<file path="config.mk">
export PLATFORM = asap7
export DESIGN_NAME = tsmp_classifier_flat
export DESIGN_NICKNAME = d
export VERILOG_FILES = /design/src/rtl/tsmp_classifier_if.sv /design/src/rtl/tsmp_classifier.sv /design/src/flat_wrapper.sv
export SDC_FILE = /design/constraint.sdc
export NUM_CORES = 1
export LEC_CHECK = 0
export ABC_AREA = 1
export ABC_CLOCK_PERIOD_IN_PS = 570
export BUFFER_PORTS_ARGS = -buffer_cell BUFx4_ASAP7_75t_R
export CORE_MARGIN = 2.5
export CORE_UTILIZATION = 35
export CORNER = BC
export DETAILED_ROUTE_END_ITERATION = 6
export HOLD_SLACK_MARGIN = 3.0
export PLACE_DENSITY_LB_ADDON = 0.1
export SETUP_SLACK_MARGIN = 5.0
export SLEW_MARGIN = 40
export SYNTH_ARGS = -nofsm -noshare
export SYNTH_HDL_FRONTEND = slang
export SYNTH_SLANG_ARGS = --single-unit
</file>
<file path="constraint.sdc">
# times in ps, capacitances in fF
create_clock -name i_clk -period 570 [get_ports i_clk]
set_input_delay 114 -clock i_clk [delete_from_list [all_inputs] [get_ports i_clk]]
set_output_delay 114 -clock i_clk [all_outputs]
set_load 5 [all_outputs]
</file>
<file path="src/rtl/tsmp_classifier_if.sv">
// Word-stream bundle for the CMC ingress path: one delimited data word plus its valid strobe.
interface tsmp_classifier_if #(
   parameter int DATA_WIDTH = 9
);
   logic [DATA_WIDTH-1:0] data;
   logic                  wr;

   modport master (output data, output wr);
   modport slave  (input  data, input  wr);
endinterface

</file>
<file path="src/rtl/tsmp_classifier.sv">
// TSMP frame classifier: tags frame heads in a fixed-latency delay line and filters per frame.
// Optional statistics counters are built when TSMP_CLASS_STATS_EN is defined.
module tsmp_classifier #(
   parameter int         DATA_WIDTH = 9,
   parameter int         ETYPE_OFS  = 12,
   parameter logic [7:0] ETYPE_HI   = 8'hff,
   parameter logic [7:0] ETYPE_LO   = 8'h01,
   parameter int         TYPE_OFS   = 14,
   parameter int         DEPTH      = 16
) (
   input  logic              i_clk,
   input  logic              i_rst_n,
   tsmp_classifier_if.slave  s_in,
   tsmp_classifier_if.master m_out,
   input  logic [1:0]        iv_mode,
   output logic              o_is_tsmp,
   output logic [7:0]        ov_type,
   output logic [15:0]       ov_tsmp_cnt,
   output logic [15:0]       ov_drop_cnt,
   output logic [15:0]       ov_err_cnt
);
   localparam int         LAST    = DEPTH - 1;
   localparam logic [7:0] EHI_IDX = 8'(ETYPE_OFS);
   localparam logic [7:0] ELO_IDX = 8'(ETYPE_OFS + 1);
   localparam logic [7:0] TYP_IDX = 8'(TYPE_OFS);
   localparam logic [7:0] AGE_MAX = 8'(DEPTH - 1);

   typedef enum logic {ST_IDLE, ST_IN_FRAME} state_t;

   function automatic logic mode_keep(input logic [1:0] mode, input logic is_tsmp);
      case (mode)
         2'd0:    return 1'b1;
         2'd1:    return is_tsmp;
         2'd2:    return !is_tsmp;
         default: return 1'b0;
      endcase
   endfunction

   state_t                state_q, state_d;
   logic                  delim, in_head, in_tail, in_acc, stray;
   logic                  hdr_q, hdr_d, mhi_q, mhi_d, mlo_q, mlo_d;
   logic [7:0]            idx_q, idx_d, age_q, age_d;
   logic                  fin, fin_tsmp, tmo;
   logic [7:0]            fin_type;

   logic                  stg_wr_q   [DEPTH];
   logic                  stg_wr_d   [DEPTH];
   logic                  stg_head_q [DEPTH];
   logic                  stg_head_d [DEPTH];
   logic [DATA_WIDTH-1:0] stg_data_q [DEPTH];
   logic [DATA_WIDTH-1:0] stg_data_d [DEPTH];
   logic                  stg_tsmp_q [DEPTH];
   logic                  stg_tsmp_d [DEPTH];
   logic [7:0]            stg_type_q [DEPTH];
   logic [7:0]            stg_type_d [DEPTH];

   logic                  out_head, keep_q, keep_d, out_wr_q, out_wr_d, tsmp_q, tsmp_d;
   logic [7:0]            type_q, type_d;
   logic [DATA_WIDTH-1:0] out_data_q, out_data_d;

   // Input tracker and header inspection; age_q is the stage the head enters on the next edge
   always_comb begin
      delim   = s_in.data[DATA_WIDTH-1];
      in_head = s_in.wr && delim && (state_q == ST_IDLE);
      in_tail = s_in.wr && delim && (state_q == ST_IN_FRAME);
      in_acc  = s_in.wr && (delim || (state_q == ST_IN_FRAME));
      stray   = s_in.wr && !delim && (state_q == ST_IDLE);

      state_d = state_q;
      if (in_head)      state_d = ST_IN_FRAME;
      else if (in_tail) state_d = ST_IDLE;

      hdr_d    = hdr_q;
      idx_d    = idx_q;
      age_d    = age_q;
      mhi_d    = mhi_q;
      mlo_d    = mlo_q;
      fin      = 1'b0;
      fin_tsmp = 1'b0;
      fin_type = 8'd0;
      tmo      = 1'b0;
      if (hdr_q) begin
         age_d = age_q + 8'd1;
         if (in_acc) begin
            idx_d = idx_q + 8'd1;
            if (idx_q == EHI_IDX) mhi_d = (s_in.data[7:0] == ETYPE_HI);
            if (idx_q == ELO_IDX) mlo_d = (s_in.data[7:0] == ETYPE_LO);
         end
         if (in_acc && (idx_q == TYP_IDX)) begin
            fin      = 1'b1;
            fin_tsmp = mhi_q && mlo_q;
            fin_type = fin_tsmp ? s_in.data[7:0] : 8'd0;
         end else if (in_tail) begin
            fin = 1'b1;
         end else if (age_q == AGE_MAX) begin
            fin = 1'b1;
            tmo = 1'b1;
         end
         if (fin) hdr_d = 1'b0;
      end
      if (in_head) begin
         hdr_d = 1'b1;
         idx_d = 8'd1;
         age_d = 8'd1;
         mhi_d = 1'b0;
         mlo_d = 1'b0;
      end
   end

   // Delay line; the verdict overrides the tag of the stage the head is moving into
   always_comb begin
      stg_wr_d[0]   = in_acc;
      stg_head_d[0] = in_head;
      stg_data_d[0] = s_in.data;
      stg_tsmp_d[0] = 1'b0;
      stg_type_d[0] = 8'd0;
      for (int i = 1; i < DEPTH; i++) begin
         stg_wr_d[i]   = stg_wr_q[i-1];
         stg_head_d[i] = stg_head_q[i-1];
         stg_data_d[i] = stg_data_q[i-1];
         stg_tsmp_d[i] = stg_tsmp_q[i-1];
         stg_type_d[i] = stg_type_q[i-1];
         if (fin && (age_q == 8'(i))) begin
            stg_tsmp_d[i] = fin_tsmp;
            stg_type_d[i] = fin_type;
         end
      end
   end

   // Output stage: tag and filter decision are taken once per head and held through the tail
   always_comb begin
      out_head = stg_wr_q[LAST] && stg_head_q[LAST];
      keep_d   = keep_q;
      tsmp_d   = tsmp_q;
      type_d   = type_q;
      if (out_head) begin
         keep_d = mode_keep(iv_mode, stg_tsmp_q[LAST]);
         tsmp_d = stg_tsmp_q[LAST];
         type_d = stg_type_q[LAST];
      end
      out_wr_d   = stg_wr_q[LAST] && keep_d;
      out_data_d = stg_data_q[LAST];
   end

   always_ff @(posedge i_clk or negedge i_rst_n) begin
      if (!i_rst_n) begin
         state_q <= ST_IDLE;
         hdr_q   <= 1'b0;
         idx_q   <= 8'd0;
         age_q   <= 8'd0;
         mhi_q   <= 1'b0;
         mlo_q   <= 1'b0;
         for (int i = 0; i < DEPTH; i++) begin
            stg_wr_q[i]   <= 1'b0;
            stg_head_q[i] <= 1'b0;
         end
         keep_q     <= 1'b0;
         out_wr_q   <= 1'b0;
         tsmp_q     <= 1'b0;
         type_q     <= 8'd0;
         out_data_q <= '0;
      end else begin
         state_q <= state_d;
         hdr_q   <= hdr_d;
         idx_q   <= idx_d;
         age_q   <= age_d;
         mhi_q   <= mhi_d;
         mlo_q   <= mlo_d;
         for (int i = 0; i < DEPTH; i++) begin
            stg_wr_q[i]   <= stg_wr_d[i];
            stg_head_q[i] <= stg_head_d[i];
         end
         keep_q     <= keep_d;
         out_wr_q   <= out_wr_d;
         tsmp_q     <= tsmp_d;
         type_q     <= type_d;
         out_data_q <= out_data_d;
      end
   end

   always_ff @(posedge i_clk) begin
      for (int i = 0; i < DEPTH; i++) begin
         stg_data_q[i] <= stg_data_d[i];
         stg_tsmp_q[i] <= stg_tsmp_d[i];
         stg_type_q[i] <= stg_type_d[i];
      end
   end

   assign m_out.data = out_data_q;
   assign m_out.wr   = out_wr_q;
   assign o_is_tsmp  = tsmp_q;
   assign ov_type    = type_q;

`ifdef TSMP_CLASS_STATS_EN
   function automatic logic [15:0] sat_inc(input logic [15:0] cnt, input logic inc);
      return (inc && (cnt != 16'hffff)) ? cnt + 16'd1 : cnt;
   endfunction

   logic [15:0] tsmp_cnt_q, tsmp_cnt_d, drop_cnt_q, drop_cnt_d, err_cnt_q, err_cnt_d;

   always_comb begin
      tsmp_cnt_d = sat_inc(tsmp_cnt_q, out_head && stg_tsmp_q[LAST]);
      drop_cnt_d = sat_inc(drop_cnt_q, out_head && !keep_d);
      err_cnt_d  = sat_inc(err_cnt_q, stray || tmo);
   end

   always_ff @(posedge i_clk or negedge i_rst_n) begin
      if (!i_rst_n) begin
         tsmp_cnt_q <= 16'd0;
         drop_cnt_q <= 16'd0;
         err_cnt_q  <= 16'd0;
      end else begin
         tsmp_cnt_q <= tsmp_cnt_d;
         drop_cnt_q <= drop_cnt_d;
         err_cnt_q  <= err_cnt_d;
      end
   end

   assign ov_tsmp_cnt = tsmp_cnt_q;
   assign ov_drop_cnt = drop_cnt_q;
   assign ov_err_cnt  = err_cnt_q;
`else
   logic unused_stats;
   assign unused_stats = stray | tmo;
   assign ov_tsmp_cnt  = 16'd0;
   assign ov_drop_cnt  = 16'd0;
   assign ov_err_cnt   = 16'd0;
`endif
endmodule

</file>
<file path="src/flat_wrapper.sv">
// flat-port wrapper written by rule: the top's interface ports become plain ports
module tsmp_classifier_flat 
#(
   parameter int         DATA_WIDTH = 9,
   parameter int         ETYPE_OFS  = 12,
   parameter logic [7:0] ETYPE_HI   = 8'hff,
   parameter logic [7:0] ETYPE_LO   = 8'h01,
   parameter int         TYPE_OFS   = 14,
   parameter int         DEPTH      = 16
)
  (i_clk, i_rst_n, iv_mode, o_is_tsmp, ov_type, ov_tsmp_cnt, ov_drop_cnt, ov_err_cnt, s_in_data, s_in_wr, m_out_data, m_out_wr);
  tsmp_classifier_if #(.DATA_WIDTH(DATA_WIDTH)) s_in_i ();
  tsmp_classifier_if #(.DATA_WIDTH(DATA_WIDTH)) m_out_i ();
  input  logic i_clk;
  input  logic i_rst_n;
  input  logic [1:0] iv_mode;
  output logic o_is_tsmp;
  output logic [7:0] ov_type;
  output logic [15:0] ov_tsmp_cnt;
  output logic [15:0] ov_drop_cnt;
  output logic [15:0] ov_err_cnt;
  input wire logic [$bits(s_in_i.data)-1:0] s_in_data;
  input wire logic [$bits(s_in_i.wr)-1:0] s_in_wr;
  output wire logic [$bits(m_out_i.data)-1:0] m_out_data;
  output wire logic [$bits(m_out_i.wr)-1:0] m_out_wr;
  assign s_in_i.data = s_in_data;
  assign s_in_i.wr = s_in_wr;
  assign m_out_data = m_out_i.data;
  assign m_out_wr = m_out_i.wr;
  tsmp_classifier #(.DATA_WIDTH(DATA_WIDTH), .ETYPE_OFS(ETYPE_OFS), .ETYPE_HI(ETYPE_HI), .ETYPE_LO(ETYPE_LO), .TYPE_OFS(TYPE_OFS), .DEPTH(DEPTH)) u_core (.i_clk(i_clk), .i_rst_n(i_rst_n), .s_in(s_in_i), .m_out(m_out_i), .iv_mode(iv_mode), .o_is_tsmp(o_is_tsmp), .ov_type(ov_type), .ov_tsmp_cnt(ov_tsmp_cnt), .ov_drop_cnt(ov_drop_cnt), .ov_err_cnt(ov_err_cnt));
endmodule
</file>
After elaboration in Yosys (flattened, before gate mapping)
Memory sizes are Yosys's and may differ from the RTL's. A register that Yosys moved wholly into a read port is not among the register bits.
Cells that the tools add are included.
{"block": "totals", "reg_bits": 55, "ramBits": 288, "inputBits": 14, "output_inout_bits": 67, "word_cells": 165, "n_memories": 3}
{"block": "op_classes", "add_sub_neg": 2, "n_eq_ne": 22, "mux": 60, "n_bitwise": 1, "reduce_logical": 36}
{"memory": "u_core.stg_data_q", "depth": 16, "word_bits": 9, "read_ports": 16, "rd_ports_with_merged_regs": 1, "write_ports": 16, "line": "tsmp_classifier.sv:50", "text": "logic [DATA_WIDTH-1:0] stg_data_q [DEPTH];"}
{"memory": "u_core.stg_type_q", "depth": 16, "word_bits": 8, "read_ports": 16, "rd_ports_with_merged_regs": 1, "write_ports": 16, "line": "tsmp_classifier.sv:54", "text": "logic [7:0] stg_type_q [DEPTH];"}
{"memory": "u_core.stg_tsmp_q", "depth": 16, "word_bits": 1, "read_ports": 16, "rd_ports_with_merged_regs": 0, "write_ports": 16, "line": "tsmp_classifier.sv:52", "text": "logic stg_tsmp_q [DEPTH];"}
{"cell": "8-bit 2-to-1 mux", "n": 23}
{"cell": "8-bit by 4-bit == test with 1-bit output, second input constant", "n": 11}
{"cell": "1-bit 2-to-1 mux", "n": 36}
{"cell": "8-bit by 3-bit == test with 1-bit output, second input constant", "n": 4}
{"cell": "1-bit logical AND", "n": 23}
{"cell": "8-bit by 1-bit adder with 8-bit output, second input constant", "n": 2}
{"cell": "8-bit by 1-bit == test with 1-bit output, second input constant", "n": 2}
{"cell": "8-bit by 2-bit == test with 1-bit output, second input constant", "n": 2}
{"cell": "2-bit nonzero test", "n": 5}
{"cell": "8-bit == test, second input constant", "n": 1}
{"cell": "3-bit AND reduction", "n": 2}
{"cell": "1-bit zero test", "n": 3}
{"cell": "1-bit case mux with 3 select lines", "n": 1}
{"cell": "2-bit by 1-bit == test with 1-bit output, second input constant", "n": 1}
{"cell": "2-bit == test, second input constant", "n": 1}
{"cell": "2-bit zero test", "n": 1}
{"cell": "2-bit AND reduction", "n": 1}
{"cell": "1-bit logical OR", "n": 1}
{"cell": "1-bit NOT", "n": 1}

Longest topological paths before layout
Gate-level depths: netlist (run 1).
{"block": "depth", "word_depth": 8, "mapped_depth": 11, "depth_no_buf": 8}

Least setup slack after synthesis (run 1)
Ideal clock, no wire load.
{"block": "synth_timing", "path_type": "in2reg", "from": "input port s_in_data[8]", "to": "memory u_core.stg_type_q[8][0]", "setup_ps": 14.6, "arrival_ps": 235.5, "required_ps": 555.4, "setup_slack_ps": 320.0, "cell_stages": 9, "n_path_buf": 2, "path_cell_list": "INVx1 -> AOI21x1 -> NAND2x2 -> NOR2x2 -> OAI21x1 -> BUFx6f -> BUFx2 -> OAI21x1 -> OAI21x1"}
{"element": "start, declared", "line": "flat_wrapper.sv:22", "text": "input wire logic [$bits(s_in_i.data)-1:0] s_in_data;"}
{"element": "end, declared", "line": "tsmp_classifier.sv:54"}

==> results of run 1 <==
==> sequential cells by signal, summed over array words and instances, names as in the netlist, 9 cells and up <==
name,cells
u_core.stg_wr_d,15
u_core.stg_type_q,120
u_core.stg_data_q,144
u_core.stg_tsmp_q,15
u_core.m_out.data,9
u_core.stg_head_d,15
==> per-layer routing <==
metal | up-vias | share of wire | global-route usage
M2 | 4849 | 0.43 | 0.104
M6 | 0 | 0 | 0
M3 | 214 | 0.48 | 0.0899
M4 | 76 | 0.054 | 0.0130
M1 | 3665 | - | -
M7 | - | 0 | 0
M5 | 0 | 0.036 | 0.00985
==> cells by family (layout without fill, tap and decap cells) <==
kind of cell | Yosys count | count (layout)
buffers and inverters | 442 | 433
other | 2 | 120
and+or+nand+nor | 145 | 145
xor gates and xnor gates | 1 | 1
DFF | 351 | 351
AOI/OAI and AO/OA | 289 | 289
==> worst max path at each step <==
| stage | end | slack [ps] | depth (start not counted) |
|---|---|---|---|
| finish | u_core.stg_type_q[13][6]$_DFF_P_ | 283 | 6 |
| floorplan | u_core.stg_type_q[8][0]$_DFF_P_ | 320 | 9 |
| global route | u_core.stg_type_q[12][6]$_DFF_P_ | 272 | 6 |
| CTS | u_core.stg_type_q[13][6]$_DFF_P_ | 285 | 6 |
| detailed placement | u_core.stg_type_q[5][5]$_DFF_P_ | 223 | 7 |
| global placement | u_core.stg_type_q[5][2]$_DFF_P_ | 215 | 7 |
==> cells in the final DEF, fill, tap and decap left out <==
cell and instances:
AND2x2_ASAP7_75t_R 12, AND3x1_ASAP7_75t_R 22, AND4x1_ASAP7_75t_R 5, AO21x1_ASAP7_75t_R 29, AO32x1_ASAP7_75t_R 1, AOI211x1_ASAP7_75t_R 1
AOI21x1_ASAP7_75t_R 6, BUFx12_ASAP7_75t_R 3, BUFx16f_ASAP7_75t_R 19, BUFx24_ASAP7_75t_R 2, BUFx4_ASAP7_75t_R 32, BUFx4f_ASAP7_75t_R 2
BUFx6f_ASAP7_75t_R 3, BUFx8_ASAP7_75t_R 4, CKINVDCx8_ASAP7_75t_R 1, DFFASRHQNx1_ASAP7_75t_R 72, DFFHQNx1_ASAP7_75t_R 279, INVx1_ASAP7_75t_R 346
INVx2_ASAP7_75t_R 15, INVx3_ASAP7_75t_R 2, INVx4_ASAP7_75t_R 3, INVx8_ASAP7_75t_R 1, NAND2x1_ASAP7_75t_R 35, NAND2x2_ASAP7_75t_R 23
NAND3x1_ASAP7_75t_R 5, NAND3x2_ASAP7_75t_R 1, NOR2x1_ASAP7_75t_R 23, NOR2x2_ASAP7_75t_R 12, NOR3x1_ASAP7_75t_R 5, OA211x2_ASAP7_75t_R 1
OA21x2_ASAP7_75t_R 5, OAI21x1_ASAP7_75t_R 246, OR2x2_ASAP7_75t_R 1, OR3x1_ASAP7_75t_R 1, TIEHIx1_ASAP7_75t_R 72, TIELOx1_ASAP7_75t_R 48
XOR2x2_ASAP7_75t_R 1
==> power by group through the flow <==
stage | Clock, uW | Combinational, uW | Sequential (uW)
after global placement | 0 | 254 | 992
after global routing | 760 | 278 | 967
after CTS | 735 | 257 | 967
after detailed placement | 0 | 257 | 993
after floorplan | 0 | 246 | 985
final | 721 | 264 | 965
==> cell type report <==
cell class                      count  area, um2
Inverter                          361       16.0
Sequential cell                   351        109
Clock inverter                      7      0.875
Clock buffer                       27       7.64
Tie cell                          120       5.25
Multi-Input combinational cell    435       48.7
Tap cell                          166       4.84
Timing Repair Buffer               38       4.67
Fill cell                        2367        312
==> metrics by stage <==
step / area (um2) / power [uW] / setup WS, ps / utilization
finish: 197 / 1950 / 283 / 0.387
global placement: 187 / 1250 / 215 / 0.368
detailed placement: 187 / 1250 / 223 / 0.368
floorplan: 186 / 1230 / 320 / -
global route: 197 / 2000 / 272 / 0.387
CTS: 196 / 1960 / 285 / 0.385
==> PnR_summary.wiki, run 1 <==
{| class="wikitable"
! Metric !! Value
|-
| Cell type with the largest total area after synthesis || DFFHQNx1_ASAP7_75t_R
|-
| Quantity of I/O buffers inserted on ports || 32
|-
| Dominant combinational cell family by area after synthesis || compound AO/OA/AOI/OAI gates
|-
| Global-route wire length before repair || between 4000 and 5000 um
|-
| M3 Routed Length || 1350 um
|-
| Total inserted antenna cells || 0
|-
| Share of Yosys cell area claimed by the top area cell type || 0.450
|-
| Number of cells on the worst hold path || 1
|-
| Detailed placer's ending HPWL || 1970 um
|-
| Startpoint of the worst register-to-register path || u_core.idx_q[6]$_DFFE_PN0P_
|-
| Clock Path Buffers || 3
|-
| Post-layout nets || between 1000 and 1500
|-
| Ratio of cells with drive above 1 in the final layout || 0.107
|-
| Most common cell in the netlist || INVx1_ASAP7_75t_R
|-
| TritonCTS buffer count || 19
|-
| Maximum vdd ir drop || 0.00376 V
|-
| Maximum number of pins on one net before global-route repair || ~110
|-
| Cell count after synthesis || ~1200
|-
| Sequential cell fraction of total power || 0.495
|-
| Wire length the detailed router placed on M2 || 1190 um
|-
| Buffers and inverters on the worst path || 0
|-
| Pwr Density || 9910 mW/mm2
|-
| Path depth of the worst reg2reg path || 6
|-
| Clock root buffer master || BUFx8_ASAP7_75t_R
|-
| Largest stage delay on the critical path || 81 ps
|-
| First-pass iteration count of the detailed router || 3
|-
| MaxCap Viol Count || 0
|-
| Post-Place Cells || 1468
|-
| Min-delay src || u_core.stg_data_q[4][2]$_DFF_P_
|-
| Crit path cell chain || NAND2x2 > NOR2x2 > NAND2x2 > NOR3x1 > NAND2x1 > OAI21x1
|-
| H-tree lvl count || 1
|-
| Routed WL || 2800 um
|-
| Most frequent CP cell || NAND2x2_ASAP7_75t_R
|-
| Count of synthesis-stage warnings from yosys || 1
|-
| Total track usage || 0.0446
|-
| Cell at the slowest stage of the critical path || NAND2x1_ASAP7_75t_R
|-
| Post-synthesis async set-or-reset flop share || 0.205
|-
| Compound-gate portion of the synthesized area || 0.182
|-
| Number of ports placed on the die boundary || 81
|-
| Mean instance size in the synthesized netlist || 0.147 um2
|-
| Primary FF master, synth || DFFHQNx1_ASAP7_75t_R
|-
| #FFs+latches synth || 351
|-
| CP Max Fanout || 11
|-
| CTS sink count || between 300 and 400
|-
| Worst slew margin relative to its limit || 0.549
|-
| Die Width || 27.7 um
|-
| Top cells by area in the synthesized netlist || DFFHQNx1_ASAP7_75t_R, OAI21x1_ASAP7_75t_R, DFFASRHQNx1_ASAP7_75t_R
|-
| Launching element type of the critical path || register
|-
| Mapped Area || ~180 um2
|-
| CP top delay family || simple AND/OR/NAND/NOR gates
|-
| Switching power summed over all nets || about 560 uW
|-
| Comb power frac || 0.135
|-
| Area added between synthesis and finish || 8.70%
|-
| Number of nets with antenna violations after routing || 0
|-
| Sequential element share of the synthesized area || 0.601
|-
| Area of the die || 769 um2
|-
| Number of global-route vias before repair || just over 8000
|-
| Critical path arrival || 347 ps
|-
| Outcome || complete, no violations
|-
| Starting DRT DRC Count || about 180
|-
| Worst-case hold path end point || u_core.stg_data_q[5][2]$_DFF_P_
|-
| Switching share of total power || 0.287
|-
| Clock-pin transition on the worst setup and hold timing paths || 18 ps
|-
| Worst Path Class, Setup || register to register
|-
| Ranking of synthesized cells by instance count || INVx1_ASAP7_75t_R, DFFHQNx1_ASAP7_75t_R, OAI21x1_ASAP7_75t_R, DFFASRHQNx1_ASAP7_75t_R, BUFx2_ASAP7_75t_R
|-
| Post-synthesis simple-gate area fraction || 0.0870
|-
| Synthesized-area fraction occupied by xor and xnor cells || 0.000886
|-
| Number of design rule violations left after detail routing || 0
|-
| M4 Routed Length || 150 um
|-
| Total leakage power || 0.106 uW
|-
| CP startpoint || u_core.idx_q[6]$_DFFE_PN0P_
|-
| Number of vias after detailed routing || 8804
|-
| Starting Density || 0.356
|-
| Min Tclk post-route || 287 ps
|-
| Post-synthesis share of cell area spent on full adders, half adders and majority gates || 0
|-
| Hold-fix buffers, CTS || 0
|-
| Critical Path Sink Type || register
|-
| Setup violation total in the final timing report || 0
|-
| Core region area || 508 um2
|-
| Final setup skew || 8.18 ps
|-
| Post-CTS Setup Bufs || 0
|-
| Clock share of power || 0.370
|-
| Max-slew violations || 0
|-
| Netlist cell types || 31
|-
| RSZ-0062 raised after global routing || no
|-
| Placer's final routability congestion estimate || 0.517
|-
| Required time worst endpoint || 631 ps
|-
| Worst slack on hold paths || 20.5 ps
|-
| Clock tree from TritonCTS || done
|-
| Standard-cell row count || 83
|-
| Vert. Die Dim || 27.7 um
|-
| Final critical-path share of the clock period || 0.503
|-
| Number of cells in the finished layout apart from fillers || around 1500
|-
| Number of failing hold endpoints at the final stage || 0
|-
| Average vias per placed instance || 5.85
|-
| Average wire length per cell after detail routing || 1.86 um
|-
| Clock latency on the worst-skew pair || 71 ps
|-
| Int Pwr || 1390 uW
|-
| Reg-to-reg slack, setup || 283 ps
|-
| Crit Reg-Reg Endpoint || u_core.stg_type_q[13][6]$_DFF_P_
|-
| Total of cells resized after clock tree synthesis || 0
|-
| Tightest Hold Check Type || register to register
|-
| Maximum clock frequency || 3490 MHz
|-
| Gr ovfl total || 0
|-
| Setup TNS || 0 ps
|-
| Actual slew at the worst max-slew pin || 144 ps
|}
(Power assumes the default switching activity.)
==> inputs of run 2 (changes only) <==
ABC_AREA = 0   (was 1)
ABC_CLOCK_PERIOD_IN_PS = 294   (was 570)
clock period = 294 ps   (was 570 ps; I/O delays follow)
==> PnR_summary.wiki, run 2 <==
{| class="wikitable"
! Metric !! Value
|-
| Total of cells resized after clock tree synthesis || 0 (unchanged)
|-
| Top cells by area in the synthesized netlist || DFFHQNx1_ASAP7_75t_R, DFFASRHQNx1_ASAP7_75t_R, INVx1_ASAP7_75t_R (was DFFHQNx1_ASAP7_75t_R, OAI21x1_ASAP7_75t_R, DFFASRHQNx1_ASAP7_75t_R)
|-
| Path depth of the worst reg2reg path || 6 (unchanged)
|-
| Quantity of I/O buffers inserted on ports || 32 (unchanged)
|-
| Total track usage || 0.0466 (was 0.0446)
|-
| M4 Track Usage GR || 0.0157 (was 0.0130)
|-
| Global-route wire length before repair || 4420 um (was 4380 um)
|-
| Post-synthesis share of cell area spent on full adders, half adders and majority gates || 0 (unchanged)
|-
| Gr ovfl total || 0 (unchanged)
|-
| Setup violation total in the final timing report || 0 (unchanged)
|-
| Registers with the most flip-flops || u_core.stg_data_q: 144 flops, u_core.stg_type_q: 120 flops (unchanged)
|-
| Maximum clock frequency || 3810 MHz (was 3490 MHz)
|-
| Standard-cell row count || 81 (was 83)
|-
| Crit path cell chain || AND4x1 > AND3x1 > AO21x2 > BUFx3 > AND4x1 > AO21x1 (was NAND2x2 > NOR2x2 > NAND2x2 > NOR3x1 > NAND2x1 > OAI21x1)
|-
| Clock Path Buffers || 3 (unchanged)
|-
| Average vias per placed instance || 6.17 (was 5.85)
|-
| Cell type with the largest total area after synthesis || DFFHQNx1_ASAP7_75t_R (unchanged)
|-
| Average wire length per cell after detail routing || 2.02 um (was 1.86 um)
|-
| Netlist cell types || 34 (was 31)
|-
| Setup TNS || 0 ps (unchanged)
|-
| Required time worst endpoint || 351 ps (was 631 ps)
|-
| #FFs+latches synth || 351 (unchanged)
|-
| Area of the die || 738 um2 (was 769 um2)
|-
| Tightest Hold Check Type || input pin to async pin (was register to register)
|-
| Switching share of total power || 0.303 (was 0.287)
|-
| Launching element type of the critical path || register (unchanged)
|-
| Commonest non-fill, non-tap cells in the layout || INVx1_ASAP7_75t_R, DFFHQNx1_ASAP7_75t_R, AND4x1_ASAP7_75t_R (was INVx1_ASAP7_75t_R, DFFHQNx1_ASAP7_75t_R, OAI21x1_ASAP7_75t_R)
|-
| CP Max Fanout || 30 (was 11)
|-
| Post-synthesis async set-or-reset flop share || 0.205 (unchanged)
|-
| Vert. Die Dim || 27.2 um (was 27.7 um)
|-
| M3 Routed Length || 1300 um (was 1350 um)
|-
| Clock share of power || 0.322 (was 0.370)
|-
| Clock tree from TritonCTS || done (unchanged)
|-
| Area added between synthesis and finish || 8.96% (was 8.70%)
|-
| Detailed placer's ending HPWL || 1960 um (was 1970 um)
|-
| Largest stage delay on the critical path || 48 ps (was 81 ps)
|-
| Count of synthesis-stage warnings from yosys || 1 (unchanged)
|-
| Post-layout nets || 1275 (was 1340)
|-
| TritonCTS buffer count || 19 (unchanged)
|-
| Number of nets with antenna violations after routing || 0 (unchanged)
|-
| Number of ports placed on the die boundary || 81 (unchanged)
|-
| Outcome || complete, no violations (unchanged)
|-
| Mean instance size in the synthesized netlist || 0.148 um2 (was 0.147 um2)
|-
| Placer's final routability congestion estimate || 0.528 (was 0.517)
|-
| Worst Path Class, Setup || register to register (unchanged)
|-
| Cell at the slowest stage of the critical path || DFFASRHQNx1_ASAP7_75t_R (was NAND2x1_ASAP7_75t_R)
|-
| Max-slew violations || 0 (unchanged)
|-
| Critical Path Sink Type || register (unchanged)
|-
| Maximum number of pins on one net before global-route repair || 73 (was 109)
|-
| Core region area || 483 um2 (was 508 um2)
|-
| Most frequent standard cell in the layout excluding fill and tap cells || INVx1_ASAP7_75t_R (unchanged)
|-
| Most common cell in the netlist || INVx1_ASAP7_75t_R (unchanged)
|-
| Comb power frac || 0.190 (was 0.135)
|-
| Register ranked first by flip-flop count || u_core.stg_data_q (unchanged)
|-
| Pwr Density || 21200 mW/mm2 (was 9910 mW/mm2)
|-
| Total inserted antenna cells || 0 (unchanged)
|-
| Sequential cell fraction of total power || 0.488 (was 0.495)
|-
| Maximum vdd ir drop || 0.0109 V (was 0.00376 V)
|-
| Most frequent CP cell || AND4x1_ASAP7_75t_R (was NAND2x2_ASAP7_75t_R)
|-
| Wire length the detailed router placed on M2 || 1300 um (was 1190 um)
|-
| GR Util M2 || 0.113 (was 0.104)
|-
| Filler Cell Count || 2205 (was 2367)
|-
| Hold-fix buffers, CTS || 14 (was 0)
|-
| Die Width || 27.2 um (was 27.7 um)
|-
| MaxCap Viol Count || 0 (unchanged)
|-
| CTS sink count || 351 (unchanged)
|-
| RSZ-0062 raised after global routing || no (unchanged)
|-
| Register cell area after layout || 109 um2 (unchanged)
|-
| Min Tclk post-route || 263 ps (was 287 ps)
|-
| Actual slew at the worst max-slew pin || 121 ps (was 144 ps)
|-
| Share of Yosys cell area claimed by the top area cell type || 0.473 (was 0.450)
|-
| Int Pwr || 2770 uW (was 1390 uW)
|-
| Sequential element share of the synthesized area || 0.632 (was 0.601)
|-
| Critical path arrival || 320 ps (was 347 ps)
|-
| First-pass iteration count of the detailed router || 4 (was 3)
|-
| Ratio of cells with drive above 1 in the final layout || 0.126 (was 0.107)
|-
| Highest-utilization routing layer at the global route stage || M2 (unchanged)
|-
| Starting Density || 0.356 (about the same)
|-
| Starting DRT DRC Count || 262 (was 178)
|-
| Total design power || 3970 uW (was 1950 uW)
|-
| Number of vias after detailed routing || 8853 (was 8804)
|-
| Dominant combinational cell family by area after synthesis || simple AND/OR/NAND/NOR gates (was compound AO/OA/AOI/OAI gates)
|-
| Synthesized-area fraction occupied by xor and xnor cells || 0.00559 (was 0.000886)
|-
| Flip-flop count of the largest register after layout || 144 (unchanged)
|-
| Worst slew margin relative to its limit || 0.621 (was 0.549)
|-
| H-tree lvl count || 1 (unchanged)
|-
| Post-synthesis simple-gate area fraction || 0.147 (was 0.0870)
|-
| Cell count after synthesis || 1163 (was 1230)
|-
| Primary FF master, synth || DFFHQNx1_ASAP7_75t_R (unchanged)
|-
| Final critical-path share of the clock period || 0.893 (was 0.503)
|-
| Ranking of synthesized cells by instance count || INVx1_ASAP7_75t_R, DFFHQNx1_ASAP7_75t_R, BUFx2_ASAP7_75t_R, AND4x1_ASAP7_75t_R, DFFASRHQNx1_ASAP7_75t_R (was INVx1_ASAP7_75t_R, DFFHQNx1_ASAP7_75t_R, OAI21x1_ASAP7_75t_R, DFFASRHQNx1_ASAP7_75t_R, BUFx2_ASAP7_75t_R)
|-
| Total area of multi-input combinational cells || 42.4 um2 (was 48.7 um2)
|-
| Final setup skew || 7.93 ps (was 8.18 ps)
|-
| Switching power summed over all nets || 1200 uW (was 560 uW)
|-
| Number of failing hold endpoints at the final stage || 0 (unchanged)
|-
| Number of global-route vias before repair || 8072 (was 8099)
|-
| Post-CTS Setup Bufs || 0 (unchanged)
|-
| Clock-pin transition on the worst setup and hold timing paths || 14 ps (was 18 ps)
|-
| Clock latency on the worst-skew pair || 69 ps (was 71 ps)
|-
| Routed WL || 2900 um (was 2800 um)
|-
| Global-route track usage on M3 || 0.0874 (was 0.0899)
|-
| Mapped Area || 172 um2 (was 181 um2)
|-
| Number of design rule violations left after detail routing || 0 (unchanged)
|-
| M4 Routed Length || 215 um (was 150 um)
|-
| Clock root buffer master || BUFx8_ASAP7_75t_R (unchanged)
|-
| Compound-gate portion of the synthesized area || 0.0946 (was 0.182)
|-
| Total leakage power || 0.101 uW (was 0.106 uW)
|}
[run 2: changes by cell type after synthesis, moves of 11 or more]
cell and delta:
OR3x1_ASAP7_75t_R +11, INVx1_ASAP7_75t_R -63, NOR2x1_ASAP7_75t_R -14, AO21x1_ASAP7_75t_R +39, NAND2x2_ASAP7_75t_R -23, OAI21x1_ASAP7_75t_R -191, AND4x1_ASAP7_75t_R +74, BUFx2_ASAP7_75t_R +34
INVx2_ASAP7_75t_R -14, NOR2x2_ASAP7_75t_R -12, OR4x1_ASAP7_75t_R +56
[run 2: kinds of logic after synthesis]
| group | after synthesis |
|---|---|
| compound gates | 157 |
| other cells | 2 |
| buf+inv | 393 |
| flops | 351 |
| simple gates | 254 |
| xor+xnor | 6 |
[run 2: worst paths after layout]
path | from | end | slack (ps)
min in group i_clk | s_in_data[4] | u_core.stg_data_q[0][4]$_DFF_P_ | 10
worst max-delay path | u_core.idx_q[6]$_DFFE_PN0P_ | u_core.stg_type_q[8][6]$_DFF_P_ | 31
worst min-delay path | i_rst_n | u_core.m_out.data[4]$_DFF_PN0_ | 10
max in group asynchronous | i_rst_n | u_core.idx_q[1]$_DFFE_PN0P_ | 212
worst min register to register | u_core.stg_data_q[2][7]$_DFF_P_ | u_core.stg_data_q[3][7]$_DFF_P_ | 24
worst max register to register | u_core.idx_q[6]$_DFFE_PN0P_ | u_core.stg_type_q[8][6]$_DFF_P_ | 31
[run 2: cell type report]
| type | count | area share |
|---|---|---|
| repair buffers | 68 | 0.0345 |
| well taps | 162 | 0.0252 |
| clock buffers | 26 | 0.0359 |
| tie cells | 120 | 0.0280 |
| flip-flops and latches | 351 | 0.580 |
| inverters | 284 | 0.0664 |
| multi-input cells | 417 | 0.226 |
| clock inverters | 8 | 0.00381 |
[run 2: per-layer routing]
metal	part of all wire	vias up
M2	0.45	4776
M4	0.074	76
M3	0.45	314
M6	0	4
M7	0.0010	-
M1	-	3679
M5	0.028	4
[run 2: worst max-delay path, delay by kind of cell, from the launching register on]
kind | cells | cell delay (ps)
flops | 1 | 48
compound gates | 2 | 54
simple gates | 3 | 89
buf+inv | 1 | 44
[run 2: metrics by stage]
| stage | area, um2 | hold slack (ps) | setup WS (ps) | instances | utilization |
|---|---|---|---|---|---|
| after detailed placement | 178 | 27.7 | 25.9 | 1385 | 0.370 |
| after global routing | 187 | 4.19 | 20.2 | 1436 | 0.388 |
| after CTS | 187 | 3.11 | 34.5 | 1433 | 0.387 |
| final | 187 | 9.91 | 31.4 | 1436 | 0.388 |
| after floorplan | 177 | 27.5 | 72.7 | 1281 | - |
| after global placement | 178 | 27.7 | 28.2 | 1385 | 0.370 |
[run 2: power groups by stage]
stage | logic (uW) | clock network [uW] | registers [uW]
floorplan | 672 | 0 | 1970
global placement | 742 | 0 | 1990
detailed placement | 747 | 0 | 1990
CTS | 751 | 1310 | 1940
global route | 792 | 1350 | 1940
finish | 754 | 1280 | 1940
==> inputs of run 3 (changes only) <==
CAP_MARGIN = 30   (was unset)
CELL_PAD_IN_SITES_DETAIL_PLACEMENT = 0   (was unset)
CELL_PAD_IN_SITES_GLOBAL_PLACEMENT = 2   (was unset)
CORE_ASPECT_RATIO = 0.6   (was unset)
==> PnR_summary.wiki, run 3 (synthesized netlist as in run 2, its figures left out) <==
{| class="wikitable"
! Metric !! Value
|-
| Maximum vdd ir drop || 0.00595 V (was 0.0109 V)
|-
| Placer's final routability congestion estimate || 0.529 (was 0.528)
|-
| Post-layout nets || 1265 (was 1275)
|-
| Average wire length per cell after detail routing || 2.15 um (was 2.02 um)
|-
| Launching element type of the critical path || register (unchanged)
|-
| Starting Density || 0.360 (was 0.356)
|-
| Area of the die || 745 um2 (was 738 um2)
|-
| Vert. Die Dim || 22.2 um (was 27.2 um)
|-
| Clock root buffer master || BUFx8_ASAP7_75t_R (unchanged)
|-
| Tightest Hold Check Type || input pin to async pin (unchanged)
|-
| Setup violation total in the final timing report || 0 (unchanged)
|-
| CP Max Fanout || 24 (was 30)
|-
| H-tree lvl count || 1 (unchanged)
|-
| Register ranked first by flip-flop count || u_core.stg_data_q (unchanged)
|-
| Max-slew violations || 0 (unchanged)
|-
| Worst Path Class, Setup || register to register (unchanged)
|-
| Area added between synthesis and finish || 7.98% (was 8.96%)
|-
| Number of ports placed on the die boundary || 81 (unchanged)
|-
| Number of nets with antenna violations after routing || 0 (unchanged)
|-
| Clock latency on the worst-skew pair || 68 ps (was 69 ps)
|-
| Registers with the most flip-flops || u_core.stg_data_q: 144 flops, u_core.stg_type_q: 120 flops (unchanged)
|-
| Core region area || 478 um2 (was 483 um2)
|-
| Die Width || 33.6 um (was 27.2 um)
|-
| Commonest non-fill, non-tap cells in the layout || INVx1_ASAP7_75t_R, DFFHQNx1_ASAP7_75t_R, AND4x1_ASAP7_75t_R (unchanged)
|-
| Final critical-path share of the clock period || 0.868 (was 0.893)
|-
| Outcome || complete, no violations (unchanged)
|-
| Most frequent standard cell in the layout excluding fill and tap cells || INVx1_ASAP7_75t_R (unchanged)
|-
| First-pass iteration count of the detailed router || 4 (unchanged)
|-
| Number of vias after detailed routing || 8961 (was 8853)
|-
| Routed WL || 3050 um (was 2900 um)
|-
| Setup TNS || 0 ps (unchanged)
|-
| CP startpoint || u_core.age_q[0]$_DFFE_PN0P_ (was u_core.idx_q[6]$_DFFE_PN0P_)
|-
| MaxCap Viol Count || 0 (unchanged)
|-
| Filler Cell Count || 2306 (was 2205)
|-
| Pwr Density || 20900 mW/mm2 (was 21200 mW/mm2)
|-
| CTS sink count || 351 (unchanged)
|-
| Standard-cell row count || 62 (was 81)
|-
| Maximum number of pins on one net before global-route repair || 73 (unchanged)
|-
| Total leakage power || 0.0992 uW (was 0.101 uW)
|-
| Actual slew at the worst max-slew pin || 128 ps (was 121 ps)
|-
| M3 Routed Length || 1210 um (was 1300 um)
|-
| Global-route wire length before repair || 4610 um (was 4420 um)
|-
| Total of cells resized after clock tree synthesis || 0 (unchanged)
|-
| M4 Routed Length || 220 um (was 215 um)
|-
| Critical path arrival || 308 ps (was 320 ps)
|-
| Critical Path Sink Type || register (unchanged)
|-
| Placement-stage worst setup slack || 35.3 ps (was 25.9 ps)
|-
| Number of global-route vias before repair || 7976 (was 8072)
|-
| Detailed placer's ending HPWL || 2150 um (was 1960 um)
|-
| Ratio of cells with drive above 1 in the final layout || 0.117 (was 0.126)
|-
| Slack of the critical path || 38.9 ps (was 31.4 ps)
|-
| Total inserted antenna cells || 0 (unchanged)
|-
| Wire length the detailed router placed on M2 || 1510 um (was 1300 um)
|-
| TritonCTS buffer count || 17 (was 19)
|-
| Min Tclk post-route || 255 ps (was 263 ps)
|-
| Average vias per placed instance || 6.32 (was 6.17)
|-
| Final setup skew || 7.58 ps (was 7.93 ps)
|-
| Clock-pin transition on the worst setup and hold timing paths || 16 ps (was 14 ps)
|-
| RSZ-0062 raised after global routing || no (unchanged)
|-
| Gr ovfl total || 0 (unchanged)
|-
| Clock tree from TritonCTS || done (unchanged)
|-
| Required time worst endpoint || 347 ps (was 351 ps)
|-
| Flip-flop count of the largest register after layout || 144 (unchanged)
|-
| Worst slew margin relative to its limit || 0.599 (was 0.621)
|-
| Startpoint of the worst register-to-register path || u_core.age_q[0]$_DFFE_PN0P_ (was u_core.idx_q[6]$_DFFE_PN0P_)
|-
| Total track usage || 0.0487 (was 0.0466)
|-
| Maximum clock frequency || 3920 MHz (was 3810 MHz)
|-
| Quantity of I/O buffers inserted on ports || 32 (unchanged)
|-
| Clock Path Buffers || 3 (unchanged)
|-
| Starting DRT DRC Count || 293 (was 262)
|-
| Path depth of the worst reg2reg path || 5 (was 6)
|-
| Number of failing hold endpoints at the final stage || 0 (unchanged)
|-
| Number of design rule violations left after detail routing || 0 (unchanged)
|}
run 3: area by class of cell:
type,count,area (um2),share of cell area
Clock inverter,3,0.233,0.00126
Sequential cell,351,109,0.585
Timing Repair Buffer,60,5.80,0.0312
Inverter,284,12.4,0.0670
Tie cell,120,5.25,0.0283
Multi-Input combinational cell,417,42.4,0.229
Tap cell,156,4.55,0.0245
Clock buffer,26,6.37,0.0343
run 3: stage by stage:
step | hold slack, ps | std cells | power, uW | instance area [um2] | utilization
final | 8.49 | 1417 | 3890 | 186 | 0.388
after global routing | 4.70 | 1417 | 4010 | 186 | 0.388
after CTS | 4.83 | 1415 | 3920 | 185 | 0.388
after detailed placement | 27.8 | 1377 | 2730 | 178 | 0.372
after global placement | 27.6 | 1377 | 2730 | 178 | 0.372
after floorplan | 27.5 | 1281 | 2640 | 177 | -
run 3: power by group:
part,leakage [uW],internal (uW),switching (uW)
Combinational,0.0408,238,503
Sequential,0.0520,1870,79.4
Clock,0.00636,603,598
Total,0.0992,2710,1180
run 3: per-layer routing:
metal / global-route usage / up-vias / share of wire
M3: 0.0790 / 355 / 0.40
M2: 0.133 / 4867 / 0.50
M4: 0.0170 / 83 / 0.072
M1: - / 3656 / -
M5: 0.0109 / 0 / 0.036
M6: 0 / 0 / 0
M7: 0 / - / 0
run 3: timing repair:
action,CTS,global route
setup buffers,0,0
hold endpoints to repair,9,12
hold buffers,9,1
setup endpoints to repair,0,0
run 3: worst max-delay path, cell delays in order, from the launching register on:
cell and delay, ps:
DFFASRHQNx1_ASAP7_75t_R 67, NOR2x1_ASAP7_75t_R 21, AO32x1_ASAP7_75t_R 28, AO21x2_ASAP7_75t_R 42, AND5x1_ASAP7_75t_R 57, OAI21x1_ASAP7_75t_R 16
run 3: worst paths after layout:
kind | endpoint | slack (ps)
worst max-delay path | u_core.stg_type_q[13][6]$_DFF_P_ | 39
worst min-delay path | u_core.keep_q$_DFF_PN0_ | 8
worst max register to register | u_core.stg_type_q[13][6]$_DFF_P_ | 39
worst min register to register | u_core.m_out.data[8]$_DFF_PN0_ | 24
max in group asynchronous | u_core.idx_q[7]$_DFFE_PN0P_ | 211
min in group i_clk | u_core.stg_data_q[0][8]$_DFF_P_ | 9
